The PDK used here is ASAP7 with modified .lib files: the timing, capacitance and power values were changed, while the .lef, .gds and wire RC files are unchanged. All results below are for the modified .lib, and differ from what the original PDK gives.

===== config.mk =====
export PLATFORM = asap7
export DESIGN_NAME = signed_seq_mult
export DESIGN_NICKNAME = d
export VERILOG_FILES = /design/src/rtl/signed_seq_mult.sv
export SDC_FILE = /design/constraint.sdc
export NUM_CORES = 1
export LEC_CHECK = 0
export ABC_AREA = 1
export ABC_CLOCK_PERIOD_IN_PS = 650
export BUFFER_PORTS_ARGS = -buffer_cell BUFx2_ASAP7_75t_R
export CAP_MARGIN = 0
export CORE_ASPECT_RATIO = 0.75
export CORE_MARGIN = 1
export CORE_UTILIZATION = 40
export CORNER = WC
export DETAILED_ROUTE_END_ITERATION = 10
export PLACE_DENSITY = 0.67
export SETUP_SLACK_MARGIN = 5.0
export SLEW_MARGIN = 20
export SYNTH_ARGS = -nofsm -noshare
export SYNTH_HDL_FRONTEND = slang
export SYNTH_SLANG_ARGS = --single-unit
export WC_NLDM_LIB_FILES = /design/modified/asap7sc7p5t_AO_RVT_SS_nldm_211120.lib /design/modified/asap7sc7p5t_INVBUF_RVT_SS_nldm_220122.lib /design/modified/asap7sc7p5t_OA_RVT_SS_nldm_211120.lib /design/modified/asap7sc7p5t_SIMPLE_RVT_SS_nldm_211120.lib /design/modified/asap7sc7p5t_SEQ_RVT_SS_nldm_220123.lib

===== constraint.sdc =====
# times in ps, capacitances in fF
create_clock -name clk -period 650 [get_ports clk]
set_input_delay 32.5 -clock clk [delete_from_list [all_inputs] [get_ports clk]]
set_output_delay 32.5 -clock clk [all_outputs]
set_load 2 [all_outputs]

===== src/rtl/signed_seq_mult.sv =====
// Sequential signed multiplier: magnitude shift-add, one bit per clock, sign restored at the end.
// Optional saturation outputs (ovf, p_sat) are enabled by defining MULT_SAT_EN.
module signed_seq_mult #(
  parameter int WIDTH = 4,
  parameter int CNT_W = $clog2(WIDTH + 1)
) (
  input  logic                 clk,
  input  logic                 rst,
  input  logic                 start,
  input  logic [WIDTH-1:0]     a,
  input  logic [WIDTH-1:0]     b,
  output logic                 busy,
  output logic                 done,
  output logic [2*WIDTH-1:0]   product
`ifdef MULT_SAT_EN
  ,
  output logic                 ovf,
  output logic [WIDTH-1:0]     p_sat
`endif
);

  typedef enum logic [1:0] {IDLE, CALC, SIGN} state_t;

  state_t               state, state_next;
  logic [WIDTH-1:0]     mag_a, mag_b;
  logic                 neg;
  logic [2*WIDTH-1:0]   acc;
  logic [CNT_W-1:0]     cnt;

  logic [WIDTH-1:0]     abs_a, abs_b;
  logic [2*WIDTH-1:0]   addend, acc_step, product_next;

  always_comb begin
    abs_a = a[WIDTH-1] ? -a : a;
    abs_b = b[WIDTH-1] ? -b : b;
    // Adding at bit WIDTH-1 after the right shift keeps the running sum aligned so that
    // after WIDTH steps acc holds the full unsigned magnitude product.
    addend   = mag_b[cnt] ? ({{WIDTH{1'b0}}, mag_a} << (WIDTH - 1)) : '0;
    acc_step = (acc >> 1) + addend;
    product_next = neg ? -acc : acc;
  end

`ifdef MULT_SAT_EN
  localparam logic signed [2*WIDTH-1:0] SMAX = (2*WIDTH)'((2 ** (WIDTH - 1)) - 1);
  localparam logic signed [2*WIDTH-1:0] SMIN = -(2*WIDTH)'(2 ** (WIDTH - 1));

  logic             ovf_next;
  logic [WIDTH-1:0] p_sat_next;

  always_comb begin
    ovf_next   = ($signed(product_next) > SMAX) || ($signed(product_next) < SMIN);
    p_sat_next = product_next[WIDTH-1:0];
    if (ovf_next)
      p_sat_next = product_next[2*WIDTH-1] ? SMIN[WIDTH-1:0] : SMAX[WIDTH-1:0];
  end
`endif

  always_comb begin
    state_next = state;
    case (state)
      IDLE:    if (start) state_next = CALC;
      CALC:    if (cnt == CNT_W'(WIDTH - 1)) state_next = SIGN;
      SIGN:    state_next = IDLE;
      default: state_next = IDLE;
    endcase
  end

  always_ff @(posedge clk or negedge rst) begin
    if (!rst) state <= IDLE;
    else      state <= state_next;
  end

  always_ff @(posedge clk or negedge rst) begin
    if (!rst) begin
      mag_a   <= '0;
      mag_b   <= '0;
      neg     <= 1'b0;
      acc     <= '0;
      cnt     <= '0;
      busy    <= 1'b0;
      done    <= 1'b0;
      product <= '0;
`ifdef MULT_SAT_EN
      ovf     <= 1'b0;
      p_sat   <= '0;
`endif
    end else begin
      done <= 1'b0;
      case (state)
        IDLE: begin
          if (start) begin
            mag_a <= abs_a;
            mag_b <= abs_b;
            neg   <= a[WIDTH-1] ^ b[WIDTH-1];
            acc   <= '0;
            cnt   <= '0;
            busy  <= 1'b1;
          end
        end
        CALC: begin
          acc <= acc_step;
          cnt <= cnt + CNT_W'(1);
        end
        SIGN: begin
          product <= product_next;
          done    <= 1'b1;
          busy    <= 1'b0;
`ifdef MULT_SAT_EN
          ovf     <= ovf_next;
          p_sat   <= p_sat_next;
`endif
        end
        default: ;
      endcase
    end
  end

endmodule


===== asap7_excerpts/config.mk =====
# Excerpt of asap7/config.mk
# A value set with ?= is a default, which the design's own settings replace.
export DONT_USE_CELLS          = *x1p*_ASAP7* *xp*_ASAP7*
export DONT_USE_CELLS          += SDF* ICG*
export PLACE_DENSITY ?= 0.60
export MIN_ROUTING_LAYER       ?= M2
export MIN_CLK_ROUTING_LAYER   ?= M4
export MAX_ROUTING_LAYER       ?= M7

===== asap7_excerpts/tech.lef =====
# Excerpt of asap7/lef/asap7_tech_1x_201209.lef
LAYER M1
  TYPE ROUTING ;
  DIRECTION VERTICAL ;
  PITCH 0.036 ;
  WIDTH 0.018 ;
END M1
LAYER M2
  TYPE ROUTING ;
  DIRECTION HORIZONTAL ;
  WIDTH 0.018 ;
  PITCH 0.045 0.036 ;
END M2
LAYER M3
  TYPE ROUTING ;
  DIRECTION VERTICAL ;
  PITCH 0.036 ;
  WIDTH 0.018 ;
END M3
LAYER M4
  TYPE ROUTING ;
  DIRECTION HORIZONTAL ;
  PITCH 0.048 ;
  WIDTH 0.024 ;
END M4
LAYER M5
  TYPE ROUTING ;
  DIRECTION VERTICAL ;
  PITCH 0.048 ;
  WIDTH 0.024 ;
END M5
LAYER M6
  TYPE ROUTING ;
  DIRECTION HORIZONTAL ;
  PITCH 0.064 ;
  WIDTH 0.032 ;
END M6
LAYER M7
  TYPE ROUTING ;
  DIRECTION VERTICAL ;
  PITCH 0.064 ;
  WIDTH 0.032 ;
  TYPE ROUTING ;
  DIRECTION VERTICAL ;
END M7
# Excerpt of asap7/lef/asap7sc7p5t_28_R_1x_220121a.lef
SITE asap7sc7p5t
  CLASS CORE ;
  SIZE 0.054 BY 0.270 ;
END asap7sc7p5t

===== asap7_excerpts/setRC.tcl =====
# Excerpt of asap7/setRC.tcl
# kohm/um and fF/um, for estimates until the routed wires are extracted.
set_layer_rc -layer M2 -resistance 4.62311E-02 -capacitance 1.84542E-01
set_layer_rc -layer M3 -resistance 3.63251E-02 -capacitance 1.53955E-01
set_layer_rc -layer M4 -resistance 2.03083E-02 -capacitance 1.89434E-01
set_layer_rc -layer M5 -resistance 1.93005E-02 -capacitance 1.71593E-01
set_layer_rc -layer M6 -resistance 1.18619E-02 -capacitance 1.76146E-01
set_layer_rc -layer M7 -resistance 1.25311E-02 -capacitance 1.47030E-01
set_wire_rc -signal -resistance 3.23151E-02 -capacitance 1.73323E-01
set_wire_rc -clock -resistance 5.13971E-02 -capacitance 1.44549E-01

===== asap7_excerpts/modified/cells.lib =====
/* Modified .lib (not the original ASAP7 values) */
/* An excerpt, not the whole library; the values are the modified ones that the flow read. It holds,
   for a selection of cell families, the type with the most total area after synthesis of the first
   run. Some cells of the worst setup path after synthesis of the first run are included. Some of
   that path's arcs have their delay table, with only the index points near the path's slews and
   loads. Where several tables fit an arc's edges, the slowest sets its delay; tables that set no
   delay on this path are left out. The other tables are samples, cut to their first index points.
   All files have the units and conditions of the first. Other cells, attributes and tables are
   omitted. */
/* /design/modified/asap7sc7p5t_AO_RVT_SS_nldm_211120.lib (modified) */
library (asap7sc7p5t_AO_RVT_SS_nldm_211120) {
  delay_model : table_lookup;
  capacitive_load_unit (1,ff);
  leakage_power_unit : "1pW";
  time_unit : "1ps";
  voltage_unit : "1V";
  nom_voltage : 0.63;
  lu_table_template (delay_template_7x7_x1) {
    variable_1 : input_net_transition;
    variable_2 : total_output_net_capacitance;
  }
  cell (AO21x1_ASAP7_75t_R) {
    area : 0.08748;
    leakage_power () {
      value : 829.696;
    }
    pin (Y) {
      direction : output;
      function : "(A1 * A2) + (B)";
      max_capacitance : 46.08;
    }
    pin (A1) {
      direction : input;
      capacitance : 0.524796;
      rise_capacitance : 0.524796;
      fall_capacitance : 0.517201;
    }
    pin (A2) {
      direction : input;
      capacitance : 0.538817;
      rise_capacitance : 0.538574;
      fall_capacitance : 0.538817;
    }
    pin (B) {
      direction : input;
      capacitance : 0.539724;
      rise_capacitance : 0.535848;
      fall_capacitance : 0.539724;
    }
  }
  cell (AOI22x1_ASAP7_75t_R) {
    area : 0.1458;
    pin (Y) {
      direction : output;
      function : "(!A1 * !B1) + (!A1 * !B2) + (!A2 * !B1) + (!A2 * !B2)";
      max_capacitance : 46.08;
      timing () {
        related_pin : "B1";
        timing_sense : negative_unate;
        timing_type : combinational;
        when : "(!A1 * !A2 * B2)";
        cell_fall (delay_template_7x7_x1) {
          index_1 ("20, 40");
          index_2 ("0.72, 1.44");
          values ( \
            "15.8805, 18.9353", \
            "19.9313, 23.5247" \
          );
        }
      }
    }
    pin (A1) {
      direction : input;
      capacitance : 1.00741;
      rise_capacitance : 1.00741;
      fall_capacitance : 0.994058;
    }
    pin (A2) {
      direction : input;
      capacitance : 1.14453;
      rise_capacitance : 1.14453;
      fall_capacitance : 1.14407;
    }
    pin (B1) {
      direction : input;
      capacitance : 0.919151;
      rise_capacitance : 0.919151;
      fall_capacitance : 0.916215;
    }
    pin (B2) {
      direction : input;
      capacitance : 1.05912;
      rise_capacitance : 1.04931;
      fall_capacitance : 1.05912;
    }
  }
}
/* /design/modified/asap7sc7p5t_INVBUF_RVT_SS_nldm_220122.lib (modified) */
library (asap7sc7p5t_INVBUF_RVT_SS_nldm_211120) {
  lu_table_template (delay_template_7x7_x1) {
    variable_1 : input_net_transition;
    variable_2 : total_output_net_capacitance;
  }
  power_lut_template (power_template_7x7_x1) {
    variable_1 : input_transition_time;
    variable_2 : total_output_net_capacitance;
  }
  cell (BUFx12f_ASAP7_75t_R) {
    area : 0.26244;
    pin (Y) {
      direction : output;
      function : "A";
      max_capacitance : 368.64;
      timing () {
        related_pin : "A";
        timing_sense : positive_unate;
        timing_type : combinational;
        cell_fall (delay_template_7x7_x1) {
          index_1 ("40, 80");
          index_2 ("5.76, 11.52");
          values ( \
            "33.7509, 37.0979", \
            "43.1154, 46.642" \
          );
        }
      }
    }
    pin (A) {
      direction : input;
      capacitance : 2.17579;
      rise_capacitance : 2.17579;
      fall_capacitance : 2.17482;
    }
  }
  cell (BUFx2_ASAP7_75t_R) {
    area : 0.0729;
    leakage_power () {
      value : 792.078;
    }
    pin (Y) {
      direction : output;
      function : "A";
      max_capacitance : 92.16;
    }
    pin (A) {
      direction : input;
      capacitance : 0.5065;
      rise_capacitance : 0.5065;
      fall_capacitance : 0.506375;
    }
  }
  cell (INVx1_ASAP7_75t_R) {
    area : 0.04374;
    leakage_power () {
      value : 346.507;
    }
    pin (Y) {
      direction : output;
      function : "!A";
      max_capacitance : 46.08;
      timing () {
        related_pin : "A";
        timing_sense : negative_unate;
        timing_type : combinational;
        cell_fall (delay_template_7x7_x1) {
          index_1 ("20, 40, 80, 160");
          index_2 ("1.44, 2.88, 5.76");
          values ( \
            "19.8527, 27.8975, 43.9522", \
            "27.0635, 36.7128, 52.7534", \
            "37.0931, 50.632, 70.5456", \
            "50.4503, 69.1063, 97.373" \
          );
        }
      }
      internal_power () {
        related_pin : "A";
        rise_power (power_template_7x7_x1) {
          index_1 ("5, 10");
          index_2 ("0.72, 1.44");
          values ( \
            "0.0891669, 0.0905434", \
            "0.086618, 0.08858" \
          );
        }
      }
    }
    pin (A) {
      direction : input;
      capacitance : 0.584554;
      rise_capacitance : 0.584554;
      fall_capacitance : 0.583893;
    }
  }
}
/* /design/modified/asap7sc7p5t_OA_RVT_SS_nldm_211120.lib (modified) */
library (asap7sc7p5t_OA_RVT_SS_nldm_211120) {
  lu_table_template (delay_template_7x7_x1) {
    variable_1 : input_net_transition;
    variable_2 : total_output_net_capacitance;
  }
  cell (OA21x2_ASAP7_75t_R) {
    area : 0.10206;
    leakage_power () {
      value : 1172.97;
    }
    pin (Y) {
      direction : output;
      function : "(A1 * B) + (A2 * B)";
      max_capacitance : 92.16;
      timing () {
        related_pin : "A1";
        timing_sense : positive_unate;
        timing_type : combinational;
        cell_rise (delay_template_7x7_x1) {
          index_1 ("5, 10, 20");
          index_2 ("1.44, 2.88");
          values ( \
            "34.4249, 41.0394", \
            "36.1704, 42.794", \
            "40.106, 46.698" \
          );
        }
      }
    }
    pin (A1) {
      direction : input;
      capacitance : 0.697687;
      rise_capacitance : 0.69133;
      fall_capacitance : 0.697687;
    }
    pin (A2) {
      direction : input;
      capacitance : 0.738377;
      rise_capacitance : 0.738377;
      fall_capacitance : 0.737317;
    }
    pin (B) {
      direction : input;
      capacitance : 0.722987;
      rise_capacitance : 0.722987;
      fall_capacitance : 0.714744;
    }
  }
}
/* /design/modified/asap7sc7p5t_SIMPLE_RVT_SS_nldm_211120.lib (modified) */
library (asap7sc7p5t_SIMPLE_RVT_SS_nldm_211120) {
  lu_table_template (delay_template_7x7_x1) {
    variable_1 : input_net_transition;
    variable_2 : total_output_net_capacitance;
  }
  power_lut_template (power_template_7x7_x1) {
    variable_1 : input_transition_time;
    variable_2 : total_output_net_capacitance;
  }
  cell (AND3x1_ASAP7_75t_R) {
    area : 0.08748;
    leakage_power () {
      value : 738.822;
    }
    pin (Y) {
      direction : output;
      function : "(A * B * C)";
      max_capacitance : 46.08;
      timing () {
        related_pin : "A";
        timing_sense : positive_unate;
        timing_type : combinational;
        cell_rise (delay_template_7x7_x1) {
          index_1 ("5, 10, 20");
          index_2 ("0.72, 1.44");
          values ( \
            "31.3921, 37.1028", \
            "32.5771, 38.2541", \
            "35.2933, 40.987" \
          );
        }
      }
    }
    pin (A) {
      direction : input;
      capacitance : 0.746188;
      rise_capacitance : 0.743983;
      fall_capacitance : 0.746188;
    }
    pin (B) {
      direction : input;
      capacitance : 0.695141;
      rise_capacitance : 0.695141;
      fall_capacitance : 0.682698;
    }
    pin (C) {
      direction : input;
      capacitance : 0.694066;
      rise_capacitance : 0.694066;
      fall_capacitance : 0.679219;
    }
  }
  cell (FAx1_ASAP7_75t_R) {
    area : 0.20412;
    leakage_power () {
      value : 1092.15;
    }
    pin (CON) {
      direction : output;
      function : "(!A * !B) + (!A * !CI) + (!B * !CI)";
      max_capacitance : 46.08;
      timing () {
        related_pin : "B";
        timing_sense : negative_unate;
        timing_type : combinational;
        when : "(!A * CI)";
        cell_rise (delay_template_7x7_x1) {
          index_1 ("20, 40, 80");
          index_2 ("1.44, 2.88");
          values ( \
            "45.7394, 65.0581", \
            "51.8513, 70.8999", \
            "64.6953, 83.7014" \
          );
        }
      }
    }
    pin (SN) {
      direction : output;
      function : "(A * B * !CI) + (A * !B * CI) + (!A * B * CI) + (!A * !B * !CI)";
      max_capacitance : 46.08;
    }
    pin (A) {
      direction : input;
      capacitance : 1.58053;
      rise_capacitance : 1.58053;
      fall_capacitance : 1.57743;
    }
    pin (B) {
      direction : input;
      capacitance : 1.72938;
      rise_capacitance : 1.72843;
      fall_capacitance : 1.72938;
    }
    pin (CI) {
      direction : input;
      capacitance : 1.31233;
      rise_capacitance : 1.30801;
      fall_capacitance : 1.31233;
    }
  }
  cell (NAND2x1_ASAP7_75t_R) {
    area : 0.08748;
    leakage_power () {
      value : 367.164;
    }
    pin (Y) {
      direction : output;
      function : "(!A) + (!B)";
      max_capacitance : 46.08;
      timing () {
        related_pin : "A";
        timing_sense : negative_unate;
        timing_type : combinational;
        cell_rise (delay_template_7x7_x1) {
          index_1 ("5, 10");
          index_2 ("0.72, 1.44");
          values ( \
            "20.6818, 27.2397", \
            "22.9535, 29.5678" \
          );
        }
      }
    }
    pin (A) {
      direction : input;
      capacitance : 1.26711;
      rise_capacitance : 1.26711;
      fall_capacitance : 1.22262;
    }
    pin (B) {
      direction : input;
      capacitance : 1.26649;
      rise_capacitance : 1.26636;
      fall_capacitance : 1.26649;
    }
  }
  cell (NOR2x1_ASAP7_75t_R) {
    area : 0.08748;
    leakage_power () {
      value : 1082.02;
    }
    pin (Y) {
      direction : output;
      function : "(!A * !B)";
      max_capacitance : 46.08;
      timing () {
        related_pin : "A";
        timing_sense : negative_unate;
        timing_type : combinational;
        cell_rise (delay_template_7x7_x1) {
          index_1 ("10, 20");
          index_2 ("2.88, 5.76");
          values ( \
            "32.1527, 52.139", \
            "35.3318, 55.3259" \
          );
        }
      }
    }
    pin (A) {
      direction : input;
      capacitance : 1.03423;
      rise_capacitance : 1.0044;
      fall_capacitance : 1.03423;
    }
    pin (B) {
      direction : input;
      capacitance : 1.05122;
      rise_capacitance : 1.05122;
      fall_capacitance : 1.04932;
    }
  }
  cell (TIEHIx1_ASAP7_75t_R) {
    area : 0.04374;
    leakage_power () {
      value : 0.56426;
    }
    pin (H) {
      direction : output;
      function : "1";
    }
  }
  cell (XOR2x1_ASAP7_75t_R) {
    area : 0.17496;
    pin (Y) {
      direction : output;
      function : "(A * !B) + (!A * B)";
      max_capacitance : 46.08;
      timing () {
        related_pin : "B";
        timing_sense : positive_unate;
        timing_type : combinational;
        when : "!A";
        cell_rise (delay_template_7x7_x1) {
          index_1 ("80, 160");
          index_2 ("0.72, 1.44");
          values ( \
            "52.8419, 58.5889", \
            "66.264, 72.0657" \
          );
        }
      }
    }
    pin (A) {
      direction : input;
      capacitance : 1.3935;
      rise_capacitance : 1.3935;
      fall_capacitance : 1.37736;
    }
    pin (B) {
      direction : input;
      capacitance : 1.40112;
      rise_capacitance : 1.40112;
      fall_capacitance : 1.35518;
    }
  }
  cell (XOR2x2_ASAP7_75t_R) {
    area : 0.16038;
    leakage_power () {
      value : 2369.9;
    }
    pin (Y) {
      direction : output;
      function : "(A * !B) + (!A * B)";
      max_capacitance : 92.16;
      internal_power () {
        related_pin : "B";
        when : "!A";
        rise_power (power_template_7x7_x1) {
          index_1 ("5, 10");
          index_2 ("1.44, 2.88");
          values ( \
            "0.144014, 0.148419", \
            "0.14313, 0.147357" \
          );
        }
      }
    }
    pin (A) {
      direction : input;
      capacitance : 0.838782;
      rise_capacitance : 0.775672;
      fall_capacitance : 0.838782;
    }
    pin (B) {
      direction : input;
      capacitance : 0.892144;
      rise_capacitance : 0.892144;
      fall_capacitance : 0.88422;
    }
  }
}
/* /design/modified/asap7sc7p5t_SEQ_RVT_SS_nldm_220123.lib (modified) */
library (asap7sc7p5t_SEQ_RVT_SS_nldm_220123) {
  lu_table_template (delay_template_7x7) {
    variable_1 : input_net_transition;
    variable_2 : total_output_net_capacitance;
  }
  power_lut_template (passive_power_template_7x1) {
    variable_1 : input_transition_time;
  }
  cell (DFFASRHQNx1_ASAP7_75t_R) {
    area : 0.37908;
    leakage_power () {
      value : 1842.02;
    }
    pin (QN) {
      direction : output;
      function : "IQN";
      max_capacitance : 46.08;
      timing () {
        related_pin : "CLK";
        timing_sense : non_unate;
        timing_type : rising_edge;
        cell_fall (delay_template_7x7) {
          index_1 ("5, 10, 20");
          index_2 ("0.72, 1.44, 2.88, 5.76");
          values ( \
            "66.6866, 74.4497, 86.232, 103.289", \
            "68.2072, 75.9878, 87.7725, 104.817", \
            "71.2796, 79.0407, 90.8294, 107.882" \
          );
        }
      }
    }
    pin (CLK) {
      direction : input;
      capacitance : 0.455681;
      rise_capacitance : 0.455681;
      fall_capacitance : 0.455066;
      internal_power () {
        when : "(!D * !RESETN * !SETN * !QN)";
        rise_power (passive_power_template_7x1) {
          index_1 ("5, 10, 20");
          values ( \
            "0.244108, 0.2423, 0.239437" \
          );
        }
      }
    }
    pin (D) {
      direction : input;
      capacitance : 0.554202;
      rise_capacitance : 0.554202;
      fall_capacitance : 0.547778;
    }
    pin (RESETN) {
      direction : input;
      capacitance : 0.739226;
      rise_capacitance : 0.739226;
      fall_capacitance : 0.736119;
    }
    pin (SETN) {
      direction : input;
      capacitance : 1.07773;
      rise_capacitance : 1.07773;
      fall_capacitance : 1.0772;
    }
    ff (IQN,IQNN) {
      clear : "!SETN";
      clocked_on : "CLK";
      next_state : "!D";
      preset : "!RESETN";
    }
  }
}

The following results are with the modified .lib, not the original.
## The excerpt's cells in the synthesized netlist of the first run

Cells by type:

| cell type | count | area of all instances (µm²) |
|---|---|---|
| DFFASRHQNx1 | 32 | 12.131 |
| INVx1 | 48 | 2.100 |
| XOR2x2 | 13 | 2.085 |
| AO21x1 | 19 | 1.662 |
| NOR2x1 | 19 | 1.662 |
| OA21x2 | 9 | 0.919 |
| NAND2x1 | 8 | 0.700 |
| AND3x1 | 7 | 0.612 |
| AOI22x1 | 4 | 0.583 |
| BUFx2 | 8 | 0.583 |
| XOR2x1 | 2 | 0.350 |
| BUFx12f | 1 | 0.262 |
| FAx1 | 1 | 0.204 |
| TIEHIx1 | 1 | 0.044 |
| other types (14) | 41 | 4.709 |
| total | 213 | 28.606 |

## Slew, load and delay along the worst setup path after synthesis of the first run

No wires, ideal clock.

- Path type: register -> register
- Launch clock arrival: 0.0 ps

Arcs:

| cell type | arc | edges | slew at the input (ps) | fanout | output load (fF) | arc delay (ps) | arrival at the output (ps) |
|---|---|---|---|---|---|---|---|
| DFFASRHQNx1 | CLK->QN | rise->fall | 0.0 | 1 | 2.17 | 78.9 | 78.9 |
| BUFx12f | A->Y | fall->fall | 43.7 | 5 | 8.29 | 36.1 | 115.0 |
| NOR2x1 | A->Y | fall->rise | 15.0 | 4 | 3.98 | 41.4 | 156.4 |
| AOI22x1 | A2->Y | rise->fall | 69.0 | 3 | 1.81 | 32.3 | 188.7 |
| AOI211x1 | A1->Y | fall->rise | 37.6 | 3 | 2.62 | 42.6 | 231.2 |
| INVx1 | A->Y | rise->fall | 71.5 | 1 | 1.73 | 37.5 | 268.8 |
| FAx1 | B->CON | fall->rise | 39.7 | 2 | 2.23 | 62.2 | 331.0 |
| XOR2x1 | B->Y | rise->rise | 100.0 | 1 | 0.92 | 57.8 | 388.8 |
| AOI22x1 | B1->Y | rise->fall | 39.5 | 1 | 1.12 | 21.8 | 410.6 |
| INVx2 | A->Y | fall->rise | 32.6 | 1 | 0.55 | 15.6 | 426.2 |

- Arrival: 426.2 ps
- Data required time: 620.9 ps
- Slack: 194.7 ps

The following results are with the modified .lib, not the original.
==> implementation parameters, run 1 <==
Parameter                              Value

Floorplan
  Placeable core region    68.23 um^2
  Die Area    around 110 um^2
  Horizontal extent of the die    11.76 um
  Initial standard-cell utilization of the core    41.92%
  Row count    26
  IO Count    21
  Height of the die    9.323 um

Synth
  Number of warning messages in the yosys log    1
  Sequential-to-total area share from yosys stat    42.41%
  Prevailing post-synth register cell    DFFASRHQNx1_ASAP7_75t_R
  Synthesized area per cell    0.1343 um^2
  Adder-cell share of the synthesized area    0.7136%
  Flops & latches, synth    32
  Compound-cell area share of the yosys netlist    between 20% and 30%
  Dominant combinational cell family by area after synthesis    compound AO/OA/AOI/OAI gates
  Synthesized netlist cell count    213
  Async SR Flop Fraction    100.0%
  Basic-gate share of the synthesized area counting and, or, nand and nor cells    15.24%
  Post-synthesis xor/xnor area fraction    8.512%
  Post-synthesis instance area    28.61 um^2
  Number of different library cells in the post-synthesis netlist    28

Power and ir drop
  Net switching fraction of the power    roughly two fifths
  Power dissipated by switching net loads    105.4 uW
  Combinational power share    a little over half
  Sequential group share of total power    between 30% and 40%
  Cell internal power dissipation    162.1 uW
  Part of the power in the clock network    11.7%
  Areal power density over the cells    approximately 8000 nW/um^2
  IR drop worst, VDD    0.002364 V
  Leakage power    ~0.16 uW

Timing
  # setup viols final    0
  Minimum clock period    500.2 ps
  RSZ-0062 raised after global routing    no
  Max-slew headroom at the worst pin    between 30% and 40%
  Period utilisation layout    76.95%
  Total Negative Setup Slacks    0 ps
  Number of max-slew violations in the final report    0
  Max Freq    1999 MHz
  Maximum clock skew at final layout    7.924 ps
  Slew at the pin with the worst max-slew slack    211.7 ps
  Final worst setup slack    149.8 ps
  Final-report hold violation count    0

Placement
  GPL Wtd Cong    ~0.52
  Cell count after placement    308
  Number of port buffers    20
  Placed standard-cell area    32.22 um^2
  Setup slack after placement    154.7 ps
  DPL Wire Length    321.1 um

Job
  Number of max-cap violations    0

Worst setup path
  Setup slack, reg-to-reg    ~150 ps
  Kind of critical path    reg -> reg
  CP Buf/Inv Count    2
  WP data required    718 ps
  Max incr delay on CP    125 ps
  Worst r2r path cells    8
  Startpoint type of the worst setup path    register
  Crit path arrival time    568 ps
  Crit-path slowest cell    DFFASRHQNx1_ASAP7_75t_R
  Cells along the critical path    NOR2x1 > AOI22x1 > AOI211x1 > INVx1 > FAx1 > XOR2x1 > AOI22x1 > INVx2
  CP Depth    8
  CP Capture Type    register
  Endpoint of the lowest-slack register-to-register path    acc[5]$_DFFE_PN0P_
  Crit-path leading delay family    flip-flops
  Critical Path Most Common Cell    AOI22x1_ASAP7_75t_R
  Maximum fanout encountered on the critical timing path    5
  Critical register-to-register path startpoint    cnt[0]$_DFFE_PN0P_

Outcome
  Result of the run    complete, no violations

CTS
  Maximum root-to-sink buffer count    2
  TritonCTS clock tree    done
  Clk Latency, worst-skew pair    72 ps
  Number of post-CTS setup repair buffers    0
  CTS HTree Levels    2
  Clock sink total    32
  Cell at the root of the clock tree    BUFx2_ASAP7_75t_R
  Clock buffers created by TritonCTS    5
  Clock-pin slew on the worst setup and hold paths    46 ps

Global route
  Via count of the first global-routing pass    1678
  Global-route wire length before repair    between 700 and 800 um
  Maximum number of pins on one net before global-route repair    33
  Global-route total usage across every layer    a little over 5%
  Congestion Overflow GR    0

Finish
  Antenna diodes    0
  Relative area change from synthesis to final layout    16.26%
  Commonest non-fill, non-tap cells in the layout    48 x INVx1_ASAP7_75t_R, 32 x DFFASRHQNx1_ASAP7_75t_R, 32 x TIEHIx1_ASAP7_75t_R
  Area of all placed cells without fillers    33.26 um^2
  Fraction of layout cells with a size suffix above 1    a little over a quarter
  Leading cell type in the layout, fill and taps excluded    INVx1_ASAP7_75t_R
  Non-Filler Instances    318
  Net total in the final layout    277

Routing
  Total routed wirelength    411 um
  Drt wl/cell    1.292 um
  Post-route M2 wirelength    184 um
  Routed Antenna Nets    0
  Routed via count    ~1800
  M4 WL    33 um
  Detailed-route DRC error count    0
  Total M3 wirelength after detailed routing    about 180 um
  Iteration-0 DRC count of the detailed router    54
  Vias per cell    5.563
  First drt pass iteration count    4

Min path
  Class of the tightest hold or removal check    in -> async
## worst reg2reg max path: cells and delay by family, from the launching register on
family | cells | stage delay (ps)
buf+inv | 2 | 58
compound gates | 3 | 122
simple gates | 1 | 76
flops | 1 | 125
xor+xnor | 1 | 63
fa+ha+maj | 1 | 54
## worst max-delay path by stage
stage	slack, ps	start	endpoint
2_1_floorplan	195	cnt[0]$_DFFE_PN0P_	acc[5]$_DFFE_PN0P_
3_3_place_gp	160	cnt[0]$_DFFE_PN0P_	acc[5]$_DFFE_PN0P_
3_5_place_dp	155	cnt[0]$_DFFE_PN0P_	acc[5]$_DFFE_PN0P_
4_1_cts	150	cnt[0]$_DFFE_PN0P_	acc[5]$_DFFE_PN0P_
5_1_grt	126	cnt[0]$_DFFE_PN0P_	acc[5]$_DFFE_PN0P_
6_report	150	cnt[0]$_DFFE_PN0P_	acc[5]$_DFFE_PN0P_
## sequential cells by signal, indices dropped and copies added, names as in the netlist
register,count
mag_b,4
acc,8
product,8
cnt,3
state,2
busy,1
done,1
mag_a,4
neg,1
## routing by layer
| layer | up-vias | GRT usage, % | part of all wire (%) |
|---|---|---|---|
| M1 | 722 | - | - |
| M2 | 975 | 12.04 | 45 |
| M3 | 58 | 8.985 | 45 |
| M4 | 14 | 2.285 | 8.0 |
| M5 | 0 | 1.493 | 2.2 |
| M6 | 0 | 0 | 0 |
| M7 | - | 0 | 0 |
## timing repair
action,4_1_cts,5_1_grt
hold buffers,2,0
hold endpoints to repair,2,0
resized for setup,0,0
## cell type report
| class | count | area, um^2 |
|---|---|---|
| fillers | 387 | 34.98 |
| multi-input cells | 114 | 12.82 |
| flip-flops and latches | 32 | 12.13 |
| inverters | 55 | 2.595 |
| repair buffers | 25 | 1.910 |
| well taps | 52 | 1.516 |
| tie cells | 32 | 1.400 |
| clock buffers | 8 | 0.8894 |
## power groups by stage
stage               logic [uW]  clock network, uW  registers, uW
global placement           138                  0           98.9
global route               146               33.3           99.0
floorplan                  138                  0           90.4
finish                     139               31.2           97.3
detailed placement         140                  0           98.9
CTS                        140               31.9           97.5
## kinds of logic (layout without fill, tap and decap cells)
family                   count (synthesis)  after routing
buffers and inverters                   66             88
AO/OA/AOI/OAI                           53             53
AND/OR/NAND/NOR                         45             45
flip-flops                              32             32
XOR/XNOR                                15             15
adder cells (fa/ha/maj)                  1              1
other                                    1             32
## through the flow
step	hold slack, ps	power, uW	utilization (%)
final	1.173	267.7	48.74
after global routing	3.551	278.8	48.74
after CTS	3.189	269.7	48.74
after detailed placement	75.61	238.6	47.22
after global placement	75.10	237.2	46.88
after floorplan	9.054	228.6	-
## cells in the mapped netlist, drive strengths merged, types with 2 or more instances
cell	number	share of area, %
INV	55	9.1
DFFASRHQN	32	42
NOR2	22	7.3
AO21	19	5.8
XOR2	15	8.5
BUF	11	3.6
AOI21	9	3.7
OA21	9	3.2
AND3	8	2.9
NAND2	8	2.4
OAI21	5	2.0
AND2	4	1.4
AO32	4	1.6
AOI22	4	2.0
AND5	2	0.82
AOI211	2	1.2
No activity file was read; power rests on OpenSTA's default activity.
==> inputs of run 2 (changes only) <==
--- a/config.mk
+++ b/config.mk
@@ -6,7 +6,7 @@
 export NUM_CORES = 1
 export LEC_CHECK = 0
 export ABC_AREA = 1
-export ABC_CLOCK_PERIOD_IN_PS = 650
+export ABC_CLOCK_PERIOD_IN_PS = 430
 export BUFFER_PORTS_ARGS = -buffer_cell BUFx2_ASAP7_75t_R
 export CAP_MARGIN = 0
 export CORE_ASPECT_RATIO = 0.75
@@ -14,7 +14,7 @@
 export CORE_UTILIZATION = 40
 export CORNER = WC
 export DETAILED_ROUTE_END_ITERATION = 10
-export PLACE_DENSITY = 0.67
+export PLACE_DENSITY = 0.7
 export SETUP_SLACK_MARGIN = 5.0
 export SLEW_MARGIN = 20
 export SYNTH_ARGS = -nofsm -noshare
==> constraint.sdc (replaced) <==
# times in ps, capacitances in fF
create_clock -name clk -period 430 [get_ports clk]
set_input_delay 21.5 -clock clk [delete_from_list [all_inputs] [get_ports clk]]
set_output_delay 21.5 -clock clk [all_outputs]
set_load 2 [all_outputs]
The following results are with the modified .lib, not the original.
==> implementation parameters, run 2 (synthesis gave the netlist of run 1 again) <==
Parameter                              Value

Min path
  Class of the tightest hold or removal check    in -> reg

Timing
  RSZ-0062 raised after global routing    yes
  Maximum clock skew at final layout    8.606 ps (+0.6817 ps)
  Max Freq    2386 MHz (+19%)
  Final-report hold violation count    0 (unchanged)
  Post-route worst hold slack    5.825 ps (+4.652 ps)
  Max-slew headroom at the worst pin    33.94% (+0.085 points)
  Period utilisation layout    97.47% (+21 points)
  Final worst setup slack    10.89 ps (-138.9 ps)
  Minimum clock period    419.1 ps (-81.05 ps)
  Slew at the pin with the worst max-slew slack    211.4 ps (-0.2719 ps)
  Number of max-slew violations in the final report    0 (unchanged)
  Total Negative Setup Slacks    0 ps (unchanged)
  # setup viols final    0 (unchanged)

Placement
  DPL Wire Length    334.9 um (+4.3%)
  Setup slack after placement    11.68 ps (-143.1 ps)
  GPL Wtd Cong    0.5171 (+0.21%)
  Number of port buffers    20 (unchanged)
  Placed standard-cell area    32.86 um^2 (+2.0%)

Finish
  Area occupied by multi-input gates    12.82 um^2 (unchanged)
  Post-layout utilization of the core    49.79% (+1.0 points)
  Fraction of layout cells with a size suffix above 1    30.22% (+3.9 points)
  Antenna diodes    0 (unchanged)
  Relative area change from synthesis to final layout    18.76%
  Largest registers    acc x8, product x8
  Leading cell type in the layout, fill and taps excluded    INVx1_ASAP7_75t_R
  Area of all placed cells without fillers    33.97 um^2 (+2.1%)
  Commonest non-fill, non-tap cells in the layout    48 x INVx1_ASAP7_75t_R, 40 x BUFx2_ASAP7_75t_R, 32 x DFFASRHQNx1_ASAP7_75t_R, 32 x TIEHIx1_ASAP7_75t_R
  Combined flip-flop and latch cell area    12.13 um^2 (unchanged)
  Filler cell count    369 (-4.7%)
  Net total in the final layout    289 (+4.3%)

Floorplan
  Height of the die    9.323 um (unchanged)
  Placeable core region    68.23 um^2 (unchanged)
  IO Count    21 (unchanged)
  Row count    26 (unchanged)
  Horizontal extent of the die    11.76 um (unchanged)
  Die Area    109.7 um^2 (unchanged)
  Initial standard-cell utilization of the core    41.92% (unchanged)

Routing
  Vias per cell    5.500 (-1.1%)
  Routed Antenna Nets    0 (unchanged)
  Total routed wirelength    419 um (+1.9%)
  First drt pass iteration count    3 (-1)
  Routed via count    1815 (+2.6%)
  Drt wl/cell    1.270 um (-1.8%)
  Detailed-route DRC error count    0 (unchanged)
  Iteration-0 DRC count of the detailed router    26 (-52%)

Global route
  Maximum number of pins on one net before global-route repair    33 (unchanged)
  Global-route total usage across every layer    5.154% (+0.12 points)
  Global-route wire length before repair    739 um (+3.4%)
  Via count of the first global-routing pass    1773 (+5.7%)
  Congestion Overflow GR    0 (unchanged)

Worst setup path
  CP Buf/Inv Count    4 (+2)
  CP endpoint    acc[5]$_DFFE_PN0P_
  Critical register-to-register path startpoint    cnt[0]$_DFFE_PN0P_
  CP Capture Type    register
  Cells along the critical path    BUFx6f > INVx8 > NOR2x2 > OAI21x1 > AOI211x1 > INVx1 > FAx1 > XOR2x2 > AOI22x1 > INVx2
  Startpoint type of the worst setup path    register
  CP Launch Point    cnt[0]$_DFFE_PN0P_
  Maximum fanout encountered on the critical timing path    6 (+1)
  Worst r2r path cells    10 (+2)
  Crit-path slowest cell    DFFASRHQNx1_ASAP7_75t_R
  Endpoint of the lowest-slack register-to-register path    acc[5]$_DFFE_PN0P_
  Crit path arrival time    468 ps (-100 ps)
  WP data required    479 ps (-239 ps)
  Max incr delay on CP    82 ps (-43 ps)
  Kind of critical path    reg -> reg
  CP Depth    10 (+2)
  Crit-path leading delay family    buffers and inverters
  Setup slack, reg-to-reg    11 ps (-139 ps)

CTS
  Clk Latency, worst-skew pair    72 ps (about the same)
  CTS HTree Levels    2 (unchanged)
  Cell at the root of the clock tree    BUFx2_ASAP7_75t_R
  TritonCTS clock tree    done
  Clock buffers created by TritonCTS    5 (unchanged)
  Clock sink total    32 (unchanged)
  Clock-pin slew on the worst setup and hold paths    48 ps (about the same)
  Maximum root-to-sink buffer count    2 (unchanged)

Power and ir drop
  Power dissipated by switching net loads    163.1 uW (+55%)
  Leakage power    0.1653 uW (+2.5%)
  IR drop worst, VDD    0.003339 V (+41%)
  Part of the power in the clock network    10.0% (-1.7 points)
  Net switching fraction of the power    39.69% (+0.31 points)
  Sequential group share of total power    34.3% (-2.1 points)
  Cell internal power dissipation    247.6 uW (+53%)
  Areal power density over the cells    12100 nW/um^2 (+50%)
  Combinational power share    55.7% (+3.7 points)

Outcome
  Result of the run    complete, no violations

Job
  Number of max-cap violations    0 (unchanged)
run 2: changes by cell type in the layout (fill, tap and decap cells not counted):
cell	before	now
XOR2x2_ASAP7_75t_R	13	14
INVx3_ASAP7_75t_R	0	1
BUFx2_ASAP7_75t_R	28	40
XOR2x1_ASAP7_75t_R	2	1
BUFx4f_ASAP7_75t_R	1	0
BUFx10_ASAP7_75t_R	2	1
BUFx3_ASAP7_75t_R	1	2
AND3x1_ASAP7_75t_R	7	6
AND3x2_ASAP7_75t_R	0	1
run 2: what timing repair did:
item,in CTS,in global routing
setup buffers,0,2
endpoints found under the setup margin,0,2
resized for setup,0,2
endpoints found under the hold margin,34,0
hold buffers,3,0
run 2: how the worst min path moves through the flow:
stage / from / slack (ps) / end / depth (start not counted)
after floorplan: rst / -2 / acc[0]$_DFFE_PN0P_ / 0
after global placement: b[0] / 64 / mag_b[0]$_DFFE_PN0P_ / 2
after detailed placement: b[0] / 66 / mag_b[0]$_DFFE_PN0P_ / 2
after CTS: a[0] / 4 / mag_a[0]$_DFFE_PN0P_ / 3
after global routing: a[0] / 2 / mag_a[0]$_DFFE_PN0P_ / 3
final: a[0] / 6 / mag_a[0]$_DFFE_PN0P_ / 3
run 2: layer usage:
metal	wire (um)	vias up	GRT usage (%)	part of all wire, %
M1	-	749	-	-
M2	186	998	11.93	44
M3	192	53	9.779	46
M4	28	15	2.138	6.7
M5	10	0	1.416	2.4
M6	0	0	0	0
M7	0	-	0	0
run 2: area by class of cell:
cell class	instances	share of cell area [%]
Tap cell	52	4.464
Inverter	55	7.639
Clock inverter	1	0.2146
Tie cell	32	4.120
Timing Repair Buffer	37	8.240
Multi-Input combinational cell	114	37.73
Sequential cell	32	35.71
Clock buffer	7	1.888
run 2: power groups by stage:
stage	combinational (uW)	clock [uW]	sequential, uW
2_1_floorplan	209	0	137
3_3_place_gp	224	0	143
3_5_place_dp	226	0	144
4_1_cts	227	41.5	142
5_1_grt	240	43.4	143
6_report	229	41.0	141
run 2: worst register-to-register path: stages (launching register included):
cell                     delay (ps)
DFFASRHQNx1_ASAP7_75t_R          82
BUFx6f_ASAP7_75t_R               37
INVx8_ASAP7_75t_R                18
NOR2x2_ASAP7_75t_R               21
OAI21x1_ASAP7_75t_R              35
AOI211x1_ASAP7_75t_R             33
INVx1_ASAP7_75t_R                30
FAx1_ASAP7_75t_R                 38
XOR2x2_ASAP7_75t_R               71
AOI22x1_ASAP7_75t_R              18
INVx2_ASAP7_75t_R                16
run 2: per-stage QoR:
stage                     std cells  total power [uW]
after floorplan                 244             345.9
after global placement          317             367.3
after detailed placement        317             369.8
after CTS                       328             409.9
after global routing            330             427.0
final                           330             410.9
